### src/rtl/nes_vga_pkg.sv
// nes_vga_pkg: default 640x480@60 timing, NES palette ROM (index -> 12-bit RGB)
// and the line-buffer fill FSM state type.
package nes_vga_pkg;
    localparam int DEF_H_ACTIVE = 640;
    localparam int DEF_H_FP     = 16;
    localparam int DEF_H_SYNC   = 96;
    localparam int DEF_H_BP     = 48;
    localparam int DEF_V_ACTIVE = 480;
    localparam int DEF_V_FP     = 10;
    localparam int DEF_V_SYNC   = 2;
    localparam int DEF_V_BP     = 33;
    localparam int DEF_SRC_W    = 256;
    localparam int DEF_SRC_H    = 240;

    typedef enum logic [1:0] {IDLE, FETCH, DRAIN} fill_t;

    localparam logic [11:0] PALETTE [64] = '{
        12'h777, 12'h00F, 12'h00B, 12'h42B, 12'h908, 12'hA02, 12'hA10, 12'h810,
        12'h530, 12'h070, 12'h060, 12'h050, 12'h045, 12'h000, 12'h000, 12'h000,
        12'hBBB, 12'h07F, 12'h05F, 12'h64F, 12'hD0C, 12'hE05, 12'hF30, 12'hE51,
        12'hA70, 12'h0B0, 12'h0A0, 12'h0A4, 12'h088, 12'h000, 12'h000, 12'h000,
        12'hFFF, 12'h3BF, 12'h68F, 12'h97F, 12'hF7F, 12'hF59, 12'hF75, 12'hFA4,
        12'hFB0, 12'hBF1, 12'h5D5, 12'h5F9, 12'h0ED, 12'h777, 12'h000, 12'h000,
        12'hFFF, 12'hAEF, 12'hBBF, 12'hDBF, 12'hFBF, 12'hFAC, 12'hFDB, 12'hFEA,
        12'hFD7, 12'hDF7, 12'hBFB, 12'hBFD, 12'h0FF, 12'hFDF, 12'h000, 12'h000
    };

    function automatic logic [11:0] pal(input logic [5:0] idx);
        return PALETTE[idx];
    endfunction
endpackage

### src/rtl/nes_vga_line_buffer.sv
// nes_vga_line_buffer: two-bank line RAM, one write port, registered read port.
module nes_vga_line_buffer #(
    parameter int DEPTH = 256,
    localparam int AW = $clog2(DEPTH)
) (
    input  logic          clk,
    input  logic          wr_en,
    input  logic          wr_bank,
    input  logic [AW-1:0] wr_addr,
    input  logic [5:0]    wr_data,
    input  logic          rd_bank,
    input  logic [AW-1:0] rd_addr,
    output logic [5:0]    rd_data
);
    logic [5:0] mem [2][DEPTH];

    always_ff @(posedge clk) begin
        if (wr_en) mem[wr_bank][wr_addr] <= wr_data;
        rd_data <= mem[rd_bank][rd_addr];
    end
endmodule

### src/rtl/nes_vga_scaler.sv
// nes_vga_scaler: VGA timing, row prefetch into ping-pong buffer, integer upscale and palette.
// Optional NES_VGA_SCANLINE_EN halves RGB on the last sub-line of each scaled source row.
module nes_vga_scaler
    import nes_vga_pkg::*;
#(
    parameter int H_ACTIVE = DEF_H_ACTIVE,
    parameter int H_FP     = DEF_H_FP,
    parameter int H_SYNC   = DEF_H_SYNC,
    parameter int H_BP     = DEF_H_BP,
    parameter int V_ACTIVE = DEF_V_ACTIVE,
    parameter int V_FP     = DEF_V_FP,
    parameter int V_SYNC   = DEF_V_SYNC,
    parameter int V_BP     = DEF_V_BP,
    parameter int SRC_W    = DEF_SRC_W,
    parameter int SRC_H    = DEF_SRC_H,
    parameter int SCALE    = 2,
    parameter int H_OFFSET = 64,
    parameter logic [5:0] BORDER_COLOR = 6'h0F
) (
    input  logic        PCK,
    input  logic        RST,
    output logic [15:0] vram_addr,
    output logic        vram_rd,
    input  logic [5:0]  vram_data,
    output logic [3:0]  vga_r,
    output logic [3:0]  vga_g,
    output logic [3:0]  vga_b,
    output logic        vga_hs,
    output logic        vga_vs,
    output logic        frame_start
);
    localparam int H_TOTAL = H_ACTIVE + H_FP + H_SYNC + H_BP;
    localparam int V_TOTAL = V_ACTIVE + V_FP + V_SYNC + V_BP;
    localparam int HW = $clog2(H_TOTAL);
    localparam int VW = $clog2(V_TOTAL);
    localparam int CW = $clog2(SRC_W);
    localparam int SW = SCALE > 1 ? $clog2(SCALE) : 1;

    logic [HW-1:0] hcnt;
    logic [VW-1:0] vcnt, row, frow;
    logic [CW-1:0] col, fcol, wr_col;
    logic [SW-1:0] sx, sy;
    logic [1:0] valid;
    logic [5:0] rd_data, idx;
    logic [11:0] rgb;
    logic h_end, v_end, in_hwin, in_vwin, trigger, nbank, fbank, wr_en, wr_bank;
    logic s1_act, s1_win, s1_valid, s1_hs, s1_vs, s1_fs;
    fill_t state, state_nx;

    assign h_end   = hcnt == HW'(H_TOTAL - 1);
    assign v_end   = vcnt == VW'(V_TOTAL - 1);
    assign in_hwin = hcnt >= HW'(H_OFFSET) && hcnt < HW'(H_OFFSET + SRC_W * SCALE);
    assign in_vwin = vcnt < VW'(SRC_H * SCALE);
    assign trigger = hcnt == '0 && (v_end || (in_vwin && sy == '0 && int'(row) + 1 < SRC_H));
    assign nbank   = v_end ? 1'b0 : ~row[0];

    // col/sx and row/sy always describe the current hcnt/vcnt, so no divider is needed
    always_ff @(posedge PCK or posedge RST) begin
        if (RST) begin
            hcnt <= '0;
            vcnt <= '0;
            col  <= '0;
            sx   <= '0;
            row  <= '0;
            sy   <= '0;
        end else begin
            hcnt <= h_end ? '0 : hcnt + 1'b1;
            sx   <= (!in_hwin || sx == SW'(SCALE - 1)) ? '0 : sx + 1'b1;
            col  <= !in_hwin ? '0 : (sx == SW'(SCALE - 1) ? col + 1'b1 : col);
            if (h_end) begin
                vcnt <= v_end ? '0 : vcnt + 1'b1;
                sy   <= (v_end || sy == SW'(SCALE - 1)) ? '0 : sy + 1'b1;
                row  <= v_end ? '0 : (sy == SW'(SCALE - 1) ? row + 1'b1 : row);
            end
        end
    end

    always_ff @(posedge PCK or posedge RST) begin
        if (RST) state <= IDLE;
        else state <= state_nx;
    end

    always_comb begin
        state_nx = (state == IDLE && trigger) ? FETCH :
                   (state == FETCH && fcol == CW'(SRC_W - 1)) ? DRAIN :
                   (state == DRAIN) ? IDLE : state;
    end

    always_comb begin
        vram_rd   = state == FETCH;
        vram_addr = 16'(int'(frow) * SRC_W + int'(fcol));
    end

    always_ff @(posedge PCK or posedge RST) begin
        if (RST) begin
            fcol    <= '0;
            frow    <= '0;
            fbank   <= 1'b0;
            valid   <= '0;
            wr_en   <= 1'b0;
            wr_col  <= '0;
            wr_bank <= 1'b0;
        end else begin
            wr_en   <= vram_rd;
            wr_col  <= fcol;
            wr_bank <= fbank;
            if (state == IDLE && trigger) begin
                fcol         <= '0;
                frow         <= v_end ? '0 : row + 1'b1;
                fbank        <= nbank;
                valid[nbank] <= 1'b0;
            end else if (state == FETCH) begin
                fcol <= fcol == CW'(SRC_W - 1) ? '0 : fcol + 1'b1;
            end
            if (state == DRAIN) valid[fbank] <= 1'b1;
        end
    end

    nes_vga_line_buffer #(.DEPTH(SRC_W)) u_buf (
        .clk     (PCK),
        .wr_en   (wr_en),
        .wr_bank (wr_bank),
        .wr_addr (wr_col),
        .wr_data (vram_data),
        .rd_bank (row[0]),
        .rd_addr (col),
        .rd_data (rd_data)
    );

`ifdef NES_VGA_SCANLINE_EN
    logic s1_scan;
    always_ff @(posedge PCK or posedge RST) begin
        if (RST) s1_scan <= 1'b0;
        else s1_scan <= SCALE > 1 && sy == SW'(SCALE - 1);
    end
`endif

    // stage 1 travels alongside the synchronous buffer read
    always_ff @(posedge PCK or posedge RST) begin
        if (RST) begin
            s1_act   <= 1'b0;
            s1_win   <= 1'b0;
            s1_valid <= 1'b0;
            s1_hs    <= 1'b1;
            s1_vs    <= 1'b1;
            s1_fs    <= 1'b0;
        end else begin
            s1_act   <= hcnt < HW'(H_ACTIVE) && vcnt < VW'(V_ACTIVE);
            s1_win   <= in_hwin && in_vwin;
            s1_valid <= valid[row[0]];
            s1_hs    <= !(hcnt >= HW'(H_ACTIVE + H_FP) && hcnt < HW'(H_ACTIVE + H_FP + H_SYNC));
            s1_vs    <= !(vcnt >= VW'(V_ACTIVE + V_FP) && vcnt < VW'(V_ACTIVE + V_FP + V_SYNC));
            s1_fs    <= hcnt == '0 && vcnt == '0;
        end
    end

    always_comb begin
        idx = !s1_win ? BORDER_COLOR : (s1_valid ? rd_data : 6'h0F);
        rgb = s1_act ? pal(idx) : 12'h000;
`ifdef NES_VGA_SCANLINE_EN
        rgb = (s1_act && s1_win && s1_scan) ? {1'b0, rgb[11:9], 1'b0, rgb[7:5], 1'b0, rgb[3:1]} : rgb;
`endif
    end

    always_ff @(posedge PCK or posedge RST) begin
        if (RST) begin
            {vga_r, vga_g, vga_b} <= 12'h000;
            vga_hs      <= 1'b1;
            vga_vs      <= 1'b1;
            frame_start <= 1'b0;
        end else begin
            {vga_r, vga_g, vga_b} <= rgb;
            vga_hs      <= s1_hs;
            vga_vs      <= s1_vs;
            frame_start <= s1_fs;
        end
    end
endmodule

### config.mk
export PLATFORM = asap7
export DESIGN_NAME = nes_vga_scaler
export DESIGN_NICKNAME = d
export VERILOG_FILES = /design/src/rtl/nes_vga_pkg.sv /design/src/rtl/nes_vga_line_buffer.sv /design/src/rtl/nes_vga_scaler.sv
export SDC_FILE = /design/constraint.sdc
export NUM_CORES = 2
export LEC_CHECK = 0
export BUFFER_PORTS_ARGS = -buffer_cell BUFx4_ASAP7_75t_R
export CORE_ASPECT_RATIO = 0.7
export CORE_UTILIZATION = 60
export CORNER = WC
export DETAILED_ROUTE_END_ITERATION = 10
export PLACE_DENSITY = 0.78
export SYNTH_ARGS = -nofsm -noshare
export SYNTH_HDL_FRONTEND = slang
export SYNTH_SLANG_ARGS = --single-unit
### constraint.sdc
# times in ps, capacitances in fF
create_clock -name PCK -period 780 [get_ports PCK]
set_input_delay 39 -clock PCK [delete_from_list [all_inputs] [get_ports PCK]]
set_output_delay 39 -clock PCK [all_outputs]
set_load 0.5 [all_outputs]
==> metrics.md <==
| Metric | Value |
|---|---|
| Part of the cycle the worst path needs | 98.5% |
| Slew @ Worst Pin | 298 ps |
| Worst Path Buf+Inv | 2 |
| Vias | 145,000 |
| Clock skew | 20.7 ps |
| Hold path cells | 4 |
| Wl on M2 | 19,500 um |
| Worst-Skew Late Latency | 184 ps |
| Port Buffer Count | 39 |
| Crit path max fanout | 49 |
| Async set or reset register ratio after synthesis | 2.87% |
| Clock Tree Buf Depth | 4 |
| IO Pins | 40 |
| Worst path depth | 7 |
| Layout Nets | 15,300 |
| H-tree levels | 4 |
| Rel. slew slack | 6.83% |
| Placement Rows | 185 |
| Leakage | 32,500 nW |
| M3 wire length | 22,600 um |
| VDD IR-drop max | 2.26 mV |
| Final wirelength | 52,100 um |
| Status | finished clean |
| Post-route ant nets | 0 |
| Final setup margin | 11.4 ps |
| Crit end category | flip-flop |
| Die height | 52.3 um |
| Synth Instances | 16,100 |
| Post-CTS Repair Setup Buffers | 0 |
| Max_cap viols | 0 |
| Antenna diodes | 0 |
| Remaining Overflow, GRT | 0 |
| First-pass GRT wire length | 75,500 um |
| DR top layer | M6 |
| CP delay by family, top | compound AO/OA/AOI/OAI gates |
| Worst Path Arrival | 939 ps |
| Post-synthesis cell type count | 39 |
| Initial core utilization | 60.4% |
| Global Route Usage Sum | 15.5% |
| PD cells | 3260 mW/mm2 |
| Commonest non-fill, non-tap cell in the layout | AO21x1 |
| DR pass1 iterations | 6 |
| Fmax | 1300 MHz |
| Share of layout cells above drive strength 1 | 23.0% |
| Setup TNS | 0 ps |
| Hold WC Path Type | in -> reg |
| Number of remaining DRC errors | 0 |
| Crit-path max cell delay | 135 ps |
| Ys Warns | 1 |
| GPL Wtd Cong | 0.603 |
| Vias in the first global route | 123,000 |
| Number of synthesized register bits | 3,169 |
| Final Power | 0.00722 W |
| Final Hold Violating Endpoints | 0 |
| Crit path cell chain | BUFx5 -> BUFx6f -> AOI211x1 -> OA221x2 -> OA33x2 -> AO21x1 -> AND4x1 |
| TritonCTS Buffers | 168 |
| Clock Tree Root | BUFx16f |
| First DRT Iteration DRCs | 3,780 |
| Final setup violation count | 0 |
| RSZ-0062 raised after global routing | no |
| Detail-routed via count per cell | 9.09 |
| Post-synthesis sequential area ratio | 43.0% |
| Layout Utilization | 61.7% |
| DIE WIDTH | 73.8 um |
| WL/cell | 3.25 um |
| Fin crit period | 769 ps |
| Crit-path slowest cell | DFFASRHQNx1 |
| Reg2Reg Depth | 7 |
| Total core area | 0.00358 mm2 |
| TritonCTS clock tree | built |
| Cell area after synthesis | 0.00217 mm2 |
| Post-DP HPWL | 33,100 um |
| Worst Hold Slack | 18.9 ps |
| Wire length on M4 | 9080 um |
| Largest net degree at the start of global routing | 88 |
| Clk pin slew, worst setup/hold paths | 24 ps |
| TritonCTS Sinks | 3,169 |
| Ys flop type | DFFHQNx1 |
| Commonest non-fill, non-tap cells in the layout | AO21x1, NOR2x1, DFFHQNx1 |
| Startpoint Class | flip-flop |
| Crit Path Category | reg -> reg |
| Worst path required time | 950 ps |
| Area Growth Syn to Fin | 2.16% |
| Dpl ws | 25.1 ps |
| Syn avg cell area | 0.134 um2 |
| Slew Viols, Final | 0 |
| Die ar. | 0.00386 mm2 |
==> cell usage after synthesis, types with 5 or more instances <==
cell type,number,area [um2]
BUFx6f,7,1.02
OA211x2,403,47.0
XNOR2x2,16,2.57
BUFx4f,9,1.05
BUFx2,1519,111
OR2x2,1157,101
AND3x1,129,11.3
AND2x2,631,55.2
OA221x2,192,44.8
AND4x1,22,2.25
AOI21x1,8,0.933
DFFASRHQNx1,91,34.5
XOR2x2,12,1.92
OR4x1,12,1.22
OAI21x1,757,88.3
AO21x1,3378,296
OA33x2,49,7.14
NOR2x1,3132,274
AO32x1,5,0.583
BUFx3,86,7.52
OR3x1,55,4.81
OA21x2,214,21.8
AOI211x1,380,66.5
NAND2x1,257,22.5
AO221x1,386,56.3
INVx1,114,4.99
DFFHQNx1,3078,898
==> through the flow <==
stage	area (um2)	std cells
after floorplan	2170	16200
after global placement	2120	15700
after detailed placement	2120	15700
after CTS	2210	16000
after global routing	2210	16000
final	2210	16000
==> flip-flops by register name, summed over array words and instances (netlist names), 2 cells and up <==
| register | cells |
|---|---|
| u_buf.mem | 3072 |
| hcnt | 10 |
| row | 10 |
| vcnt | 10 |
| col | 8 |
| fcol | 8 |
| frow | 8 |
| wr_col | 8 |
| u_buf.rd_data | 6 |
| vga_b | 4 |
| vga_g | 4 |
| vga_r | 4 |
| state | 2 |
| valid | 2 |
==> final timing paths <==
path | slack [ps] | endpoint | start
max reg2reg | 11 | u_buf.rd_data[5] | col[1]
max in group asynchronous | 625 | col[0] | RST
min reg2reg | 69 | frame_start | s1_fs
min | 19 | u_buf.mem[1][607] | vram_data[1]
min in group asynchronous | 46 | frame_start | RST
max | 11 | u_buf.rd_data[5] | col[1]
==> routing by layer <==
layer,vias to the layer above,GRT usage (%)
M4,684,6.48
M6,0,0.160
M3,11300,28.2
M7,-,0
M1,53200,-
M5,28,1.57
M2,80200,40.2
==> worst min-delay path, delay by kind of cell <==
kind / cells / cell delay, ps
compound gates: 1 / 47
buf+inv: 3 / 132
==> cell families (layout without fill, tap and decap cells) <==
| group | count (synthesis) | in the layout | share of synthesized area (%) |
|---|---|---|---|
| AO/OA/AOI/OAI | 5779 | 5779 | 29.1 |
| AND/OR/NAND/NOR | 5406 | 5406 | 21.9 |
| flip-flops | 3169 | 3169 | 43.0 |
| buffers and inverters | 1738 | 977 | 5.81 |
| XOR/XNOR | 28 | 28 | 0.207 |
| adder cells (fa/ha/maj) | 1 | 1 | 0.00606 |
| other | 1 | 91 | 0.00202 |
==> report_power, final <==
part           internal (W)  leakage [nW]  switching, W  total, W
registers           0.00375          8070     0.0000121   0.00377
logic             0.0000298         22400     0.0000841  0.000136
clock network       0.00197          1990       0.00134   0.00332
total               0.00575         32500       0.00144   0.00722
==> timing repair <==
action | CTS | global route
setup endpoints to repair | 0 | 6
hold buffers | 24 | 0
hold endpoints to repair | 456 | 0
==> layout make-up <==
class                      instances  area, um2
clock buffer                     246       86.5
clock inverter                    46       5.15
fill                           17300       1370
inverter                         115       5.34
multi-input combinational      11200       1110
sequential                      3169        932
tap                              557       16.2
tie                               91       3.98
timing repair buffer             570       55.3
Power figures use the tool's default switching activity.
